[src/rtl/imem_fetch.sv]
// rtl/imem_fetch.sv - synchronous-read instruction memory with NOP clear sweep, load port and stall-hold fetch
// Optional IMEM_BYPASS_EN: same-cycle load data is forwarded to a fetch of the same index.
module imem_fetch #(
  parameter int                 DATA_W    = 32,
  parameter int                 ADDR_W    = 32,
  parameter int                 DEPTH     = 64,
  parameter logic [ADDR_W-1:0]  BASE_ADDR = 100,
  parameter logic [DATA_W-1:0]  NOP_WORD  = '0
) (
  input  logic              clk,
  input  logic              rst,
  input  logic              fetch_req,
  input  logic [ADDR_W-1:0] fetch_pc,
  input  logic              stall,
  output logic              fetch_ready,
  output logic [DATA_W-1:0] instr_out,
  output logic              instr_valid,
  output logic              addr_fault,
  input  logic              ld_en,
  input  logic [ADDR_W-1:0] ld_addr,
  input  logic [DATA_W-1:0] ld_data,
  output logic              clr_busy
);

  localparam int IDX_W = (DEPTH > 1) ? $clog2(DEPTH) : 1;

  typedef enum logic {S_CLEAR, S_RUN} state_t;

  state_t            state, state_nxt;
  logic [IDX_W-1:0]  clr_cnt;
  logic [DATA_W-1:0] mem [DEPTH];

  logic [ADDR_W-1:0] fetch_off, ld_off;
  logic              fetch_ok, ld_ok;
  logic [IDX_W-1:0]  fetch_idx, ld_idx;
  logic              accept, ld_hit;
  logic [DATA_W-1:0] rd_word;

  // The >= compare guards the subtraction, so a PC below the window never wraps into range.
  assign fetch_off = fetch_pc - BASE_ADDR;
  assign ld_off    = ld_addr - BASE_ADDR;
  assign fetch_ok  = (fetch_pc >= BASE_ADDR) && (fetch_off[1:0] == 2'b00) &&
                     ((fetch_off >> 2) < ADDR_W'(DEPTH));
  assign ld_ok     = (ld_addr >= BASE_ADDR) && (ld_off[1:0] == 2'b00) &&
                     ((ld_off >> 2) < ADDR_W'(DEPTH));
  assign fetch_idx = fetch_off[IDX_W+1:2];
  assign ld_idx    = ld_off[IDX_W+1:2];

  always_comb begin
    state_nxt   = state;
    clr_busy    = 1'b0;
    fetch_ready = 1'b0;
    case (state)
      S_CLEAR: begin
        clr_busy = 1'b1;
        if (clr_cnt == IDX_W'(DEPTH - 1)) state_nxt = S_RUN;
      end
      S_RUN: begin
        fetch_ready = !(instr_valid && stall);
      end
      default: state_nxt = S_CLEAR;
    endcase
  end

  assign accept = fetch_req && fetch_ready;
  assign ld_hit = (state == S_RUN) && ld_en && ld_ok;

  always_comb begin
    rd_word = mem[fetch_idx];
`ifdef IMEM_BYPASS_EN
    if (ld_hit && (ld_idx == fetch_idx)) rd_word = ld_data;
`endif
  end

  always_ff @(posedge clk) begin
    if (rst) state <= S_CLEAR;
    else     state <= state_nxt;
  end

  always_ff @(posedge clk) begin
    if (rst)                   clr_cnt <= '0;
    else if (state == S_CLEAR) clr_cnt <= clr_cnt + 1'b1;
  end

  // Memory has no reset of its own; the sweep overwrites every entry instead.
  always_ff @(posedge clk) begin
    if (!rst) begin
      if (state == S_CLEAR) mem[clr_cnt] <= NOP_WORD;
      else if (ld_hit)      mem[ld_idx]  <= ld_data;
    end
  end

  always_ff @(posedge clk) begin
    if (rst) begin
      instr_valid <= 1'b0;
      addr_fault  <= 1'b0;
      instr_out   <= NOP_WORD;
    end else if (accept) begin
      instr_valid <= 1'b1;
      addr_fault  <= !fetch_ok;
      instr_out   <= fetch_ok ? rd_word : NOP_WORD;
    end else if (!(instr_valid && stall)) begin
      instr_valid <= 1'b0;
    end
  end

endmodule

[config.mk]
export PLATFORM = asap7
export DESIGN_NAME = imem_fetch
export DESIGN_NICKNAME = d
export VERILOG_FILES = /design/src/rtl/imem_fetch.sv
export SDC_FILE = /design/constraint.sdc
export NUM_CORES = 2
export LEC_CHECK = 0
export BUFFER_PORTS_ARGS = -buffer_cell BUFx2_ASAP7_75t_R
export CORE_UTILIZATION = 50
export CORNER = WC
export DETAILED_ROUTE_END_ITERATION = 10
export PLACE_DENSITY = 0.68
export SYNTH_ARGS = -nofsm -noshare
export SYNTH_HDL_FRONTEND = slang
export SYNTH_SLANG_ARGS = --single-unit
[constraint.sdc]
# times in ps, capacitances in fF
create_clock -name clk -period 870 [get_ports clk]
set_input_delay 130.5 -clock clk [delete_from_list [all_inputs] [get_ports clk]]
set_output_delay 130.5 -clock clk [all_outputs]
set_load 1 [all_outputs]
[asap7_excerpts/config.mk]
# Excerpt of asap7/config.mk
# A value set with ?= is a default, which the design's own settings replace.
export DONT_USE_CELLS          = *x1p*_ASAP7* *xp*_ASAP7*
export DONT_USE_CELLS          += SDF* ICG*
export PLACE_DENSITY ?= 0.60
export MIN_ROUTING_LAYER       ?= M2
export MIN_CLK_ROUTING_LAYER   ?= M4
export MAX_ROUTING_LAYER       ?= M7
[asap7_excerpts/tech.lef]
# Excerpt of asap7/lef/asap7_tech_1x_201209.lef
LAYER M1
  TYPE ROUTING ;
  DIRECTION VERTICAL ;
  PITCH 0.036 ;
  WIDTH 0.018 ;
END M1
LAYER M2
  TYPE ROUTING ;
  DIRECTION HORIZONTAL ;
  WIDTH 0.018 ;
  PITCH 0.045 0.036 ;
END M2
LAYER M3
  TYPE ROUTING ;
  DIRECTION VERTICAL ;
  PITCH 0.036 ;
  WIDTH 0.018 ;
END M3
LAYER M4
  TYPE ROUTING ;
  DIRECTION HORIZONTAL ;
  PITCH 0.048 ;
  WIDTH 0.024 ;
END M4
LAYER M5
  TYPE ROUTING ;
  DIRECTION VERTICAL ;
  PITCH 0.048 ;
  WIDTH 0.024 ;
END M5
LAYER M6
  TYPE ROUTING ;
  DIRECTION HORIZONTAL ;
  PITCH 0.064 ;
  WIDTH 0.032 ;
END M6
LAYER M7
  TYPE ROUTING ;
  DIRECTION VERTICAL ;
  PITCH 0.064 ;
  WIDTH 0.032 ;
  TYPE ROUTING ;
  DIRECTION VERTICAL ;
END M7
# Excerpt of asap7/lef/asap7sc7p5t_28_R_1x_220121a.lef
SITE asap7sc7p5t
  CLASS CORE ;
  SIZE 0.054 BY 0.270 ;
END asap7sc7p5t
[asap7_excerpts/setRC.tcl]
# Excerpt of asap7/setRC.tcl
# Resistance in kohm and capacitance in fF, per um of wire. Final timing uses extracted values instead.
set_layer_rc -layer M2 -resistance 4.62311E-02 -capacitance 1.84542E-01
set_layer_rc -layer M3 -resistance 3.63251E-02 -capacitance 1.53955E-01
set_layer_rc -layer M4 -resistance 2.03083E-02 -capacitance 1.89434E-01
set_layer_rc -layer M5 -resistance 1.93005E-02 -capacitance 1.71593E-01
set_layer_rc -layer M6 -resistance 1.18619E-02 -capacitance 1.76146E-01
set_layer_rc -layer M7 -resistance 1.25311E-02 -capacitance 1.47030E-01
set_wire_rc -signal -resistance 3.23151E-02 -capacitance 1.73323E-01
set_wire_rc -clock -resistance 5.13971E-02 -capacitance 1.44549E-01
[asap7_excerpts/cells.lib]
/* An excerpt, not the whole library; the values are those that the flow read. Cells: for some kinds
   of gate, the type with the most total area after synthesis. It also covers part of the worst
   setup path after synthesis. Delay tables are given for some arcs of that path. The other tables
   are samples, cut to their first index points. Units and nominal conditions, the same in each
   file, are given once. Everything else is left out. */
/* asap7/lib/NLDM/asap7sc7p5t_AO_RVT_SS_nldm_211120.lib.gz */
library (asap7sc7p5t_AO_RVT_SS_nldm_211120) {
  delay_model : table_lookup;
  capacitive_load_unit (1,ff);
  leakage_power_unit : "1pW";
  time_unit : "1ps";
  voltage_unit : "1V";
  input_threshold_pct_fall : 50;
  input_threshold_pct_rise : 50;
  nom_temperature : 100;
  nom_voltage : 0.63;
  output_threshold_pct_fall : 50;
  output_threshold_pct_rise : 50;
  slew_lower_threshold_pct_fall : 10;
  slew_lower_threshold_pct_rise : 10;
  slew_upper_threshold_pct_fall : 90;
  slew_upper_threshold_pct_rise : 90;
  operating_conditions (PVT_0P63V_100C) {
    process : 1;
    temperature : 100;
    voltage : 0.63;
  }
  cell (AO21x1_ASAP7_75t_R) {
    area : 0.08748;
    leakage_power () {
      value : 1595.57;
    }
    pin (Y) {
      direction : output;
      function : "(A1 * A2) + (B)";
      max_capacitance : 46.08;
    }
    pin (A1) {
      direction : input;
      capacitance : 0.514506;
    }
    pin (A2) {
      direction : input;
      capacitance : 0.528252;
    }
    pin (B) {
      direction : input;
      capacitance : 0.529141;
    }
  }
}
/* asap7/lib/NLDM/asap7sc7p5t_INVBUF_RVT_SS_nldm_220122.lib.gz */
library (asap7sc7p5t_INVBUF_RVT_SS_nldm_211120) {
  lu_table_template (delay_template_7x7_x1) {
    variable_1 : input_net_transition;
    variable_2 : total_output_net_capacitance;
  }
  cell (BUFx2_ASAP7_75t_R) {
    area : 0.0729;
    leakage_power () {
      value : 1885.9;
    }
    pin (Y) {
      direction : output;
      function : "A";
      max_capacitance : 92.16;
    }
    pin (A) {
      direction : input;
      capacitance : 0.5065;
    }
  }
  cell (BUFx6f_ASAP7_75t_R) {
    area : 0.1458;
    pin (Y) {
      direction : output;
      function : "A";
      max_capacitance : 184.32;
      timing () {
        related_pin : "A";
        timing_sense : positive_unate;
        timing_type : combinational;
        cell_rise (delay_template_7x7_x1) {
          index_1 ("5, 10, 20, 40, 80, 160, 320");
          index_2 ("2.88, 5.76, 11.52, 23.04, 46.08, 92.16, 184.32");
          values ( \
            "20.5335, 24.3213, 31.0418, 43.7513, 68.6791, 118.332, 217.476", \
            "22.4354, 26.2877, 32.9521, 45.683, 70.6435, 120.283, 219.439", \
            "26.0903, 29.8465, 36.5101, 49.2132, 74.2049, 123.891, 223.056", \
            "32.6793, 36.4116, 43.1712, 55.8653, 80.8319, 130.511, 229.672", \
            "41.9632, 45.89, 52.7456, 65.4894, 90.5078, 140.126, 239.295", \
            "55.0518, 59.2984, 66.3618, 79.146, 104.113, 153.693, 252.871", \
            "72.2747, 77.3622, 84.9622, 97.9026, 122.668, 172.183, 271.924" \
          );
        }
      }
    }
    pin (A) {
      direction : input;
      capacitance : 1.11924;
    }
  }
}
/* asap7/lib/NLDM/asap7sc7p5t_OA_RVT_SS_nldm_211120.lib.gz */
library (asap7sc7p5t_OA_RVT_SS_nldm_211120) {
  power_lut_template (power_template_7x7_x1) {
    variable_1 : input_transition_time;
    variable_2 : total_output_net_capacitance;
  }
  cell (OA211x2_ASAP7_75t_R) {
    area : 0.11664;
    leakage_power () {
      value : 2244.72;
    }
    pin (Y) {
      direction : output;
      function : "(A1 * B * C) + (A2 * B * C)";
      max_capacitance : 92.16;
      internal_power () {
        related_pin : "C";
        when : "(!A1 * A2 * B)";
        rise_power (power_template_7x7_x1) {
          index_1 ("5, 10, 20");
          index_2 ("1.44, 2.88");
          values ( \
            "0.144204, 0.147983", \
            "0.143526, 0.147316", \
            "0.142332, 0.146423" \
          );
        }
      }
    }
    pin (A1) {
      direction : input;
      capacitance : 0.452518;
    }
    pin (A2) {
      direction : input;
      capacitance : 0.481403;
    }
    pin (B) {
      direction : input;
      capacitance : 0.364942;
    }
    pin (C) {
      direction : input;
      capacitance : 0.375156;
    }
  }
}
/* asap7/lib/NLDM/asap7sc7p5t_SEQ_RVT_SS_nldm_220123.lib */
library (asap7sc7p5t_SEQ_RVT_SS_nldm_220123) {
  power_lut_template (passive_power_template_7x1) {
    variable_1 : input_transition_time;
  }
  cell (DFFHQNx1_ASAP7_75t_R) {
    area : 0.2916;
    leakage_power () {
      value : 3148.24;
    }
    pin (QN) {
      direction : output;
      function : "IQN";
      max_capacitance : 46.08;
    }
    pin (CLK) {
      direction : input;
      capacitance : 0.446638;
      internal_power () {
        when : "(!D * !QN)";
        fall_power (passive_power_template_7x1) {
          index_1 ("5, 10");
          values ( \
            "0.451302, 0.449199" \
          );
        }
      }
    }
    pin (D) {
      direction : input;
      capacitance : 0.524726;
    }
    ff (IQN,IQNN) {
      clocked_on : "CLK";
      next_state : "!D";
    }
  }
}
/* asap7/lib/NLDM/asap7sc7p5t_SIMPLE_RVT_SS_nldm_211120.lib.gz */
library (asap7sc7p5t_SIMPLE_RVT_SS_nldm_211120) {
  lu_table_template (delay_template_7x7_x1) {
    variable_1 : input_net_transition;
    variable_2 : total_output_net_capacitance;
  }
  cell (NAND2x1_ASAP7_75t_R) {
    area : 0.08748;
    leakage_power () {
      value : 1019.9;
    }
    pin (Y) {
      direction : output;
      function : "(!A) + (!B)";
      max_capacitance : 46.08;
    }
    pin (A) {
      direction : input;
      capacitance : 0.924899;
    }
    pin (B) {
      direction : input;
      capacitance : 0.924444;
    }
  }
  cell (OR5x1_ASAP7_75t_R) {
    area : 0.11664;
    pin (Y) {
      direction : output;
      function : "(A) + (B) + (C) + (D) + (E)";
      max_capacitance : 46.08;
      timing () {
        related_pin : "E";
        timing_sense : positive_unate;
        timing_type : combinational;
        cell_fall (delay_template_7x7_x1) {
          index_1 ("5, 10, 20, 40, 80, 160, 320");
          index_2 ("0.72, 1.44, 2.88, 5.76, 11.52, 23.04, 46.08");
          values ( \
            "70.6392, 77.7301, 88.9244, 106.953, 137.914, 195.008, 306.718", \
            "71.802, 78.8959, 90.0949, 108.141, 139.049, 196.184, 307.888", \
            "73.7134, 80.7947, 91.9709, 110.042, 140.961, 198.074, 309.776", \
            "76.7967, 83.8743, 95.0801, 113.129, 144.065, 201.161, 312.884", \
            "81.9727, 89.0235, 100.183, 118.266, 149.24, 206.321, 318.036", \
            "88.1221, 95.5176, 107.078, 125.597, 156.849, 214.146, 325.878", \
            "95.083, 102.879, 114.881, 134.086, 166.15, 224.027, 336.241" \
          );
        }
      }
    }
    pin (A) {
      direction : input;
      capacitance : 0.483058;
    }
    pin (B) {
      direction : input;
      capacitance : 0.434739;
    }
    pin (C) {
      direction : input;
      capacitance : 0.433194;
    }
    pin (D) {
      direction : input;
      capacitance : 0.434474;
    }
    pin (E) {
      direction : input;
      capacitance : 0.47167;
    }
  }
}
; ---- Word level (Yosys, flattened, before mapping)
; Memory sizes are Yosys's and may differ from the RTL's.
; Cells that the tools add are included.
[totals]
register_bits = 41
mem_bits_rw = 2048
elab_cells = 44
memories = 1
[memory_table]
columns = name, words, word_bits, rd, rd_ports_with_merged_regs, write_ports, line
row1 = mem, 64, 32, 1, 0, 1, 31  ; logic [DATA_W-1:0] mem [DEPTH];
[classes]
add_sub_neg = 3
magnitude_cmp = 4
n_eq_ne = 2
mux = 16
reduce_logical = 13
[op_table]
columns = operator, count
row1 = $ge 32x7->1 const B, 2
row2 = $mux 32, 2
row3 = $sub 32x7->32 const B, 2
row4 = $lt 30x7->1 const B, 2
row5 = $reduce_or 32->1, 1
row6 = $mux 1, 13
row7 = $logic_and 1x1->1, 8
row8 = $add 6x1->6 const B, 1
row9 = $eq 6x6->1 const B, 1
row10 = $mux 6, 1
row11 = $logic_not 2->1, 2
row12 = $logic_not 1->1, 2
row13 = $ne 2x2->1 const B, 1

; ---- Depth between registers and ports, before layout
[logic_depth]
word_depth = 11
mapped_depth = 14
depth_no_buf = 8

; ---- Worst setup path after synthesis
; No wires, ideal clock.
[synth_timing]
path_type = input-to-reg
startpoint = input port ld_addr[7]
endpoint = memory mem[58][10]
setup_ps = 30.0
arrival_ps = 747.6
t_required_ps = 840.0
slack_ps = 92.4
stages = 13
path_cell_list = BUFx6f -> OR5x1 -> AO21x2 -> BUFx4f -> OR3x1 -> AO21x2 -> OR4x2 -> BUFx6f -> OAI22x1 -> BUFx6f -> OAI21x1 -> BUFx6f -> AOI21x1
[synth_via]
elab_chain_len = 10
[synth_lines]
columns = element, line
row1 = start: declaration, 20  ; input logic [ADDR_W-1:0] ld_addr,
row2 = $sub 32x7->32 / $ge 32x7->1 (equally long branches), "41, 44"
row3 = $lt 30x7->1 / $logic_and 1x1->1 (equally long branches), "45, 44"
row4 = $logic_and 1x1->1, 44  ; assign ld_ok = (ld_addr >= BASE_ADDR) && (ld_off[1:0] == 2'b00) &&
row5 = $logic_and 1x1->1, 66  ; assign ld_hit = (state == S_RUN) && ld_en && ld_ok;
row6 = $mux 1, 89  ; else if (ld_hit) mem[ld_idx] <= ld_data;
row7 = $mux 1, 88  ; if (state == S_CLEAR) mem[clr_cnt] <= NOP_WORD;
row8 = $mux 1, 87  ; if (!rst) begin
row9 = $mux 1 (not written as such), 89
row10 = $reduce_or 32->1 (no source line), -
row11 = $mux 32 (no source line) (tied with other cells), -
row12 = end: declaration, 31
; Parallel ways exist; a longest one is shown, timed or not.

; ---- Final worst setup path
[layout_timing]
startpoint = register state
endpoint = memory mem[25][18]
[layout_via]
elab_chain_len = 8
[layout_lines]
columns = element, line
row1 = start: declaration, 29  ; state_t state, state_nxt;
row2 = start signal: assignment, 77  ; else state <= state_nxt;
row3 = $logic_and 1x1->1 (2 in a row), 66
row4 = $mux 1, 89
row5 = $mux 1, 88
row6 = $mux 1, 87
row7 = $mux 1 (not written as such), 89
row8 = $reduce_or 32->1 (no source line), -
row9 = $mux 32 (no source line) (tied with other cells), -
; Parallel ways exist; a longest one is shown, timed or not.

; ---- The excerpt's cells in the synthesized netlist
[synth_cells_by_type]
columns = cell_type, count, area_um2
row1 = DFFHQNx1, 2089, 609.152
row2 = OA211x2, 2006, 233.980
row3 = AO21x1, 1393, 121.860
row4 = BUFx2, 1320, 96.228
row5 = NAND2x1, 1039, 90.892
row6 = BUFx6f, 12, 1.750
row7 = OR5x1, 14, 1.633
row8 = other types (34), 4571, 379.969
row9 = all cells, 12444, 1535.464

; ---- Slew, load and delay along the worst setup path after synthesis
; No wires, ideal clock.
[synth_launch]
path_type = input-to-reg
port_arrival_ps = 130.5
[synth_path_arcs]
columns = cell_type, arc, edge_in_out, in_slew_ps, fanout, output_load_fF, cell_delay_ps
row1 = BUFx6f, A to Y, fall to fall, 0.0, 7, 5.44, 24.6
row2 = OR5x1, E to Y, fall to fall, 16.5, 1, 0.53, 71.2
row3 = AO21x2, B to Y, fall to fall, 24.0, 3, 2.03, 45.3
row4 = BUFx4f, A to Y, fall to fall, 20.9, 10, 8.00, 39.4
row5 = OR3x1, A to Y, fall to fall, 27.0, 3, 2.30, 56.1
row6 = AO21x2, A1 to Y, fall to fall, 34.3, 8, 3.92, 54.1
row7 = OR4x2, A to Y, fall to fall, 30.0, 7, 4.27, 81.4
row8 = BUFx6f, A to Y, fall to fall, 43.3, 10, 6.22, 40.4
row9 = OAI22x1, B2 to Y, fall to rise, 18.5, 10, 5.66, 53.2
row10 = BUFx6f, A to Y, rise to rise, 97.2, 10, 6.26, 49.4
row11 = OAI21x1, B to Y, rise to fall, 24.0, 5, 5.12, 37.2
row12 = BUFx6f, A to Y, fall to fall, 57.5, 10, 8.83, 46.7
row13 = AOI21x1, A2 to Y, fall to rise, 23.5, 1, 0.52, 18.2
[synth_path_end]
arrival_ps = 747.6
t_required_ps = 840.0
slack_ps = 92.4

==> key figures <==
Run status
  • Outcome: complete, no violations

Placed design
  • Final GP Congestion: 0.655
  • IO Port Bufs: 136
  • Final HPWL DP: 33.0 mm

Worst setup path
  • Worst reg2reg startpoint: state$_SDFF_PP0_
  • Critical Path RT: 1030 ps
  • Worst reg-to-reg path cell count: 10
  • Crit path launch: state$_SDFF_PP0_
  • CP arrival: 958 ps
  • CP Class: reg -> reg
  • CP max FO: 22
  • Critical Path End Type: flip-flop
  • Startpoint types: flip-flop

Run
  • Maxcap violations: 0

Timing
  • Slew Limit Headroom: 7.88%
  • Worst Skew: 20.2 ps
  • Min Tclk post-route: 798 ps
  • Setup tns final: 0 ps
  • Final Hold Vio Count: 0
  • Max Slew Vio Count: 0
  • Final Setup Violations: 0
  • Fin crit share: 91.7%
  • Worst Hold Slack: 24.4 ps
  • Setup repair after global routing missed its margin: no
  • Worst-Margin Slew: 295 ps
  • FMAX: 1250 MHz

CTS
  • CTS clock-pin slew for the worst setup and hold paths: 23 ps
  • Max Buffers Root-to-Sink: 4
  • CTS tree: built
  • Clk sinks: 2089
  • Clk root buf: BUFx16f
  • Resize count post-CTS: 0
  • H-tree depth: 3
  • TritonCTS buffer count: 123
  • Clock latency on the worst-skew pair: 181 ps

Die
  • Die Y: 57.4 um
  • Std cell rows: 204
  • Die X: 57.4 um
  • Core area: 0.00305 mm2
  • Initial Util: 50.4%
  • # IOs: 137
  • Die ar.: 0.00330 mm2

Routing
  • Residual DRC count: 0
  • First drt pass iteration count: 6
  • DRT antenna net count: 0
  • Vias/cell: 9.66
  • Post-Route WL: 48.6 mm
  • WL/cell: 3.82 um
  • Vias: 123000
  • Iter 0 DRT Violations: 4021

Cells and area
  • Fillers: 15100
  • Commonest non-fill, non-tap cell in the layout: DFFHQNx1
  • Commonest non-fill, non-tap cells in the layout: DFFHQNx1 (2089), OA211x2 (2006), AO21x1 (1393), INVx1 (1336), NAND2x1 (1039)
  • Share of layout cells above drive strength 1: 31.4%
  • Layout Nets: 12100
  • Antenna fix cells: 0
  • Layout area overhead: 4.36%

Logic synthesis
  • Mapped Avg Cell Area: 0.123 um2
  • Synth area leader: DFFHQNx1
  • Post-synth top area share: 39.7%
  • Gate Count Post-Synth: 12400
  • Yosys warns: 1
  • Synthesized cell area: 0.00154 mm2
  • Share of the yosys chip area belonging to registers: 39.7%
  • Ranking of synthesized cells by area: DFFHQNx1 (40%), OA211x2 (15%), AO21x1 (7.9%)
  • Number of synthesized register bits: 2089
  • Library cells used by synthesis: 41
  • Syn nets: 12500

Global routing
  • Number of global-route vias before repair: 103000
  • Largest net degree at the start of global routing: 97
  • GR Util All Layers: 16.9%
  • Grt ovf: 0
  • Global-route wire length before repair: 67.6 mm

Power and ir drop
  • Leakage: 22.2 uW
  • VDD IR-drop max: 2.27 mV
  • Cell Pwr Density: 3140 mW/mm2

Min path
  • Hold Path Class: in -> reg
  • Hold Path Origin: stall
  • Worst hold stages: 3
worst max-delay path, cell delays in order, from the launching register on:
cell	delay (ps)
DFFHQNx1	102
OR4x1	62
AO21x1	43
OR4x1	71
OR5x1	81
OR4x2	120
OAI22x1	41
BUFx6f	54
BUFx3	89
AND3x1	61
AOI21x1	16
power by group:
group	leakage, uW	internal, uW	total, uW	switching [uW]
sequential	5.82	2320	2370	44.8
clock	1.48	1320	2150	827
combinational	14.9	222	517	280
total	22.2	3870	5040	1150
Yosys cell counts (all sizes together):
library cell / n
XOR2: 6
DFFHQN: 2089
AO221: 33
BUF: 1425
AO31: 1
AND5: 4
INV: 1338
AO21: 1454
NAND3: 1
AND2: 62
OAI22: 2
OR2: 5
NOR3: 4
AOI22: 7
NAND2: 1039
OAI21: 389
AO211: 2
AOI211: 3
OR3: 878
AOI21: 423
XNOR2: 11
OA22: 2
OA31: 2
OR5: 14
OR4: 16
MAJ: 1
NOR2: 135
AO22: 5
OA211: 2006
AND4: 2
OA21: 529
AND3: 541
AO32: 15
sequential cells by signal (all words and copies together), names as in the netlist:
name / flops
addr_fault: 1
state: 1
clr_cnt: 6
instr_out: 32
instr_valid: 1
mem: 2048
cells by family (layout without fill, tap and decap cells):
group           count (synthesis)  count (layout)  share of synthesized area (%)
compound gates               4873            4873                           33.9
buf+inv                      2763            2438                           10.7
simple gates                 2701            2701                           15.5
fa+ha+maj                       1               1                        0.00855
xor+xnor                       17              17                          0.178
flops                        2089            2089                           39.7
path summary, 6_finish.rpt:
kind / to / slack, ps
worst max-delay path: mem[25][18]$_DFFE_PP_ / 72
worst max register to register: mem[25][18]$_DFFE_PP_ / 72
worst min-delay path: instr_valid$_SDFFE_PP0P_ / 24
worst min register to register: mem[29][11]$_DFFE_PP_ / 79
layout make-up:
type | count | area [um2] | area share [%]
tap | 614 | 17.9 | 1.12
clock buffer | 196 | 65.4 | 4.08
sequential | 2089 | 609 | 38.0
clock inverter | 27 | 2.93 | 0.183
multi-input combinational | 7592 | 762 | 47.5
timing repair buffer | 877 | 86.6 | 5.40
inverter | 1338 | 58.6 | 3.66
per-stage QoR:
step | instance area [um2] | util, % | power (uW) | instances | setup slack (ps)
floorplan | 1540 | - | 2840 | 12400 | 92.4
global route | 1600 | 52.6 | 5110 | 12700 | 72.3
finish | 1600 | 52.6 | 5040 | 12700 | 71.9
CTS | 1600 | 52.6 | 5010 | 12700 | 104
detailed placement | 1530 | 50.3 | 2950 | 12500 | 15.3
global placement | 1530 | 50.3 | 2940 | 12500 | 20.8
metal layers:
layer / GRT usage [%] / routed length, um / vias to the layer above / share of wire [%]
M1: - / - / 42300 / -
M6: 0.118 / 82 / 12 / 0.17
M5: 2.74 / 1200 / 49 / 2.5
M7: 0.137 / 53 / - / 0.11
M4: 8.55 / 9650 / 944 / 20
M3: 32.2 / 21900 / 12000 / 45
M2: 39.2 / 15700 / 67600 / 32
repair_timing:
action                                 CTS  global route
endpoints found under the hold margin    1             0
hold buffers                             1             0
setup buffers                            0             0
(Power assumes the default switching activity.)
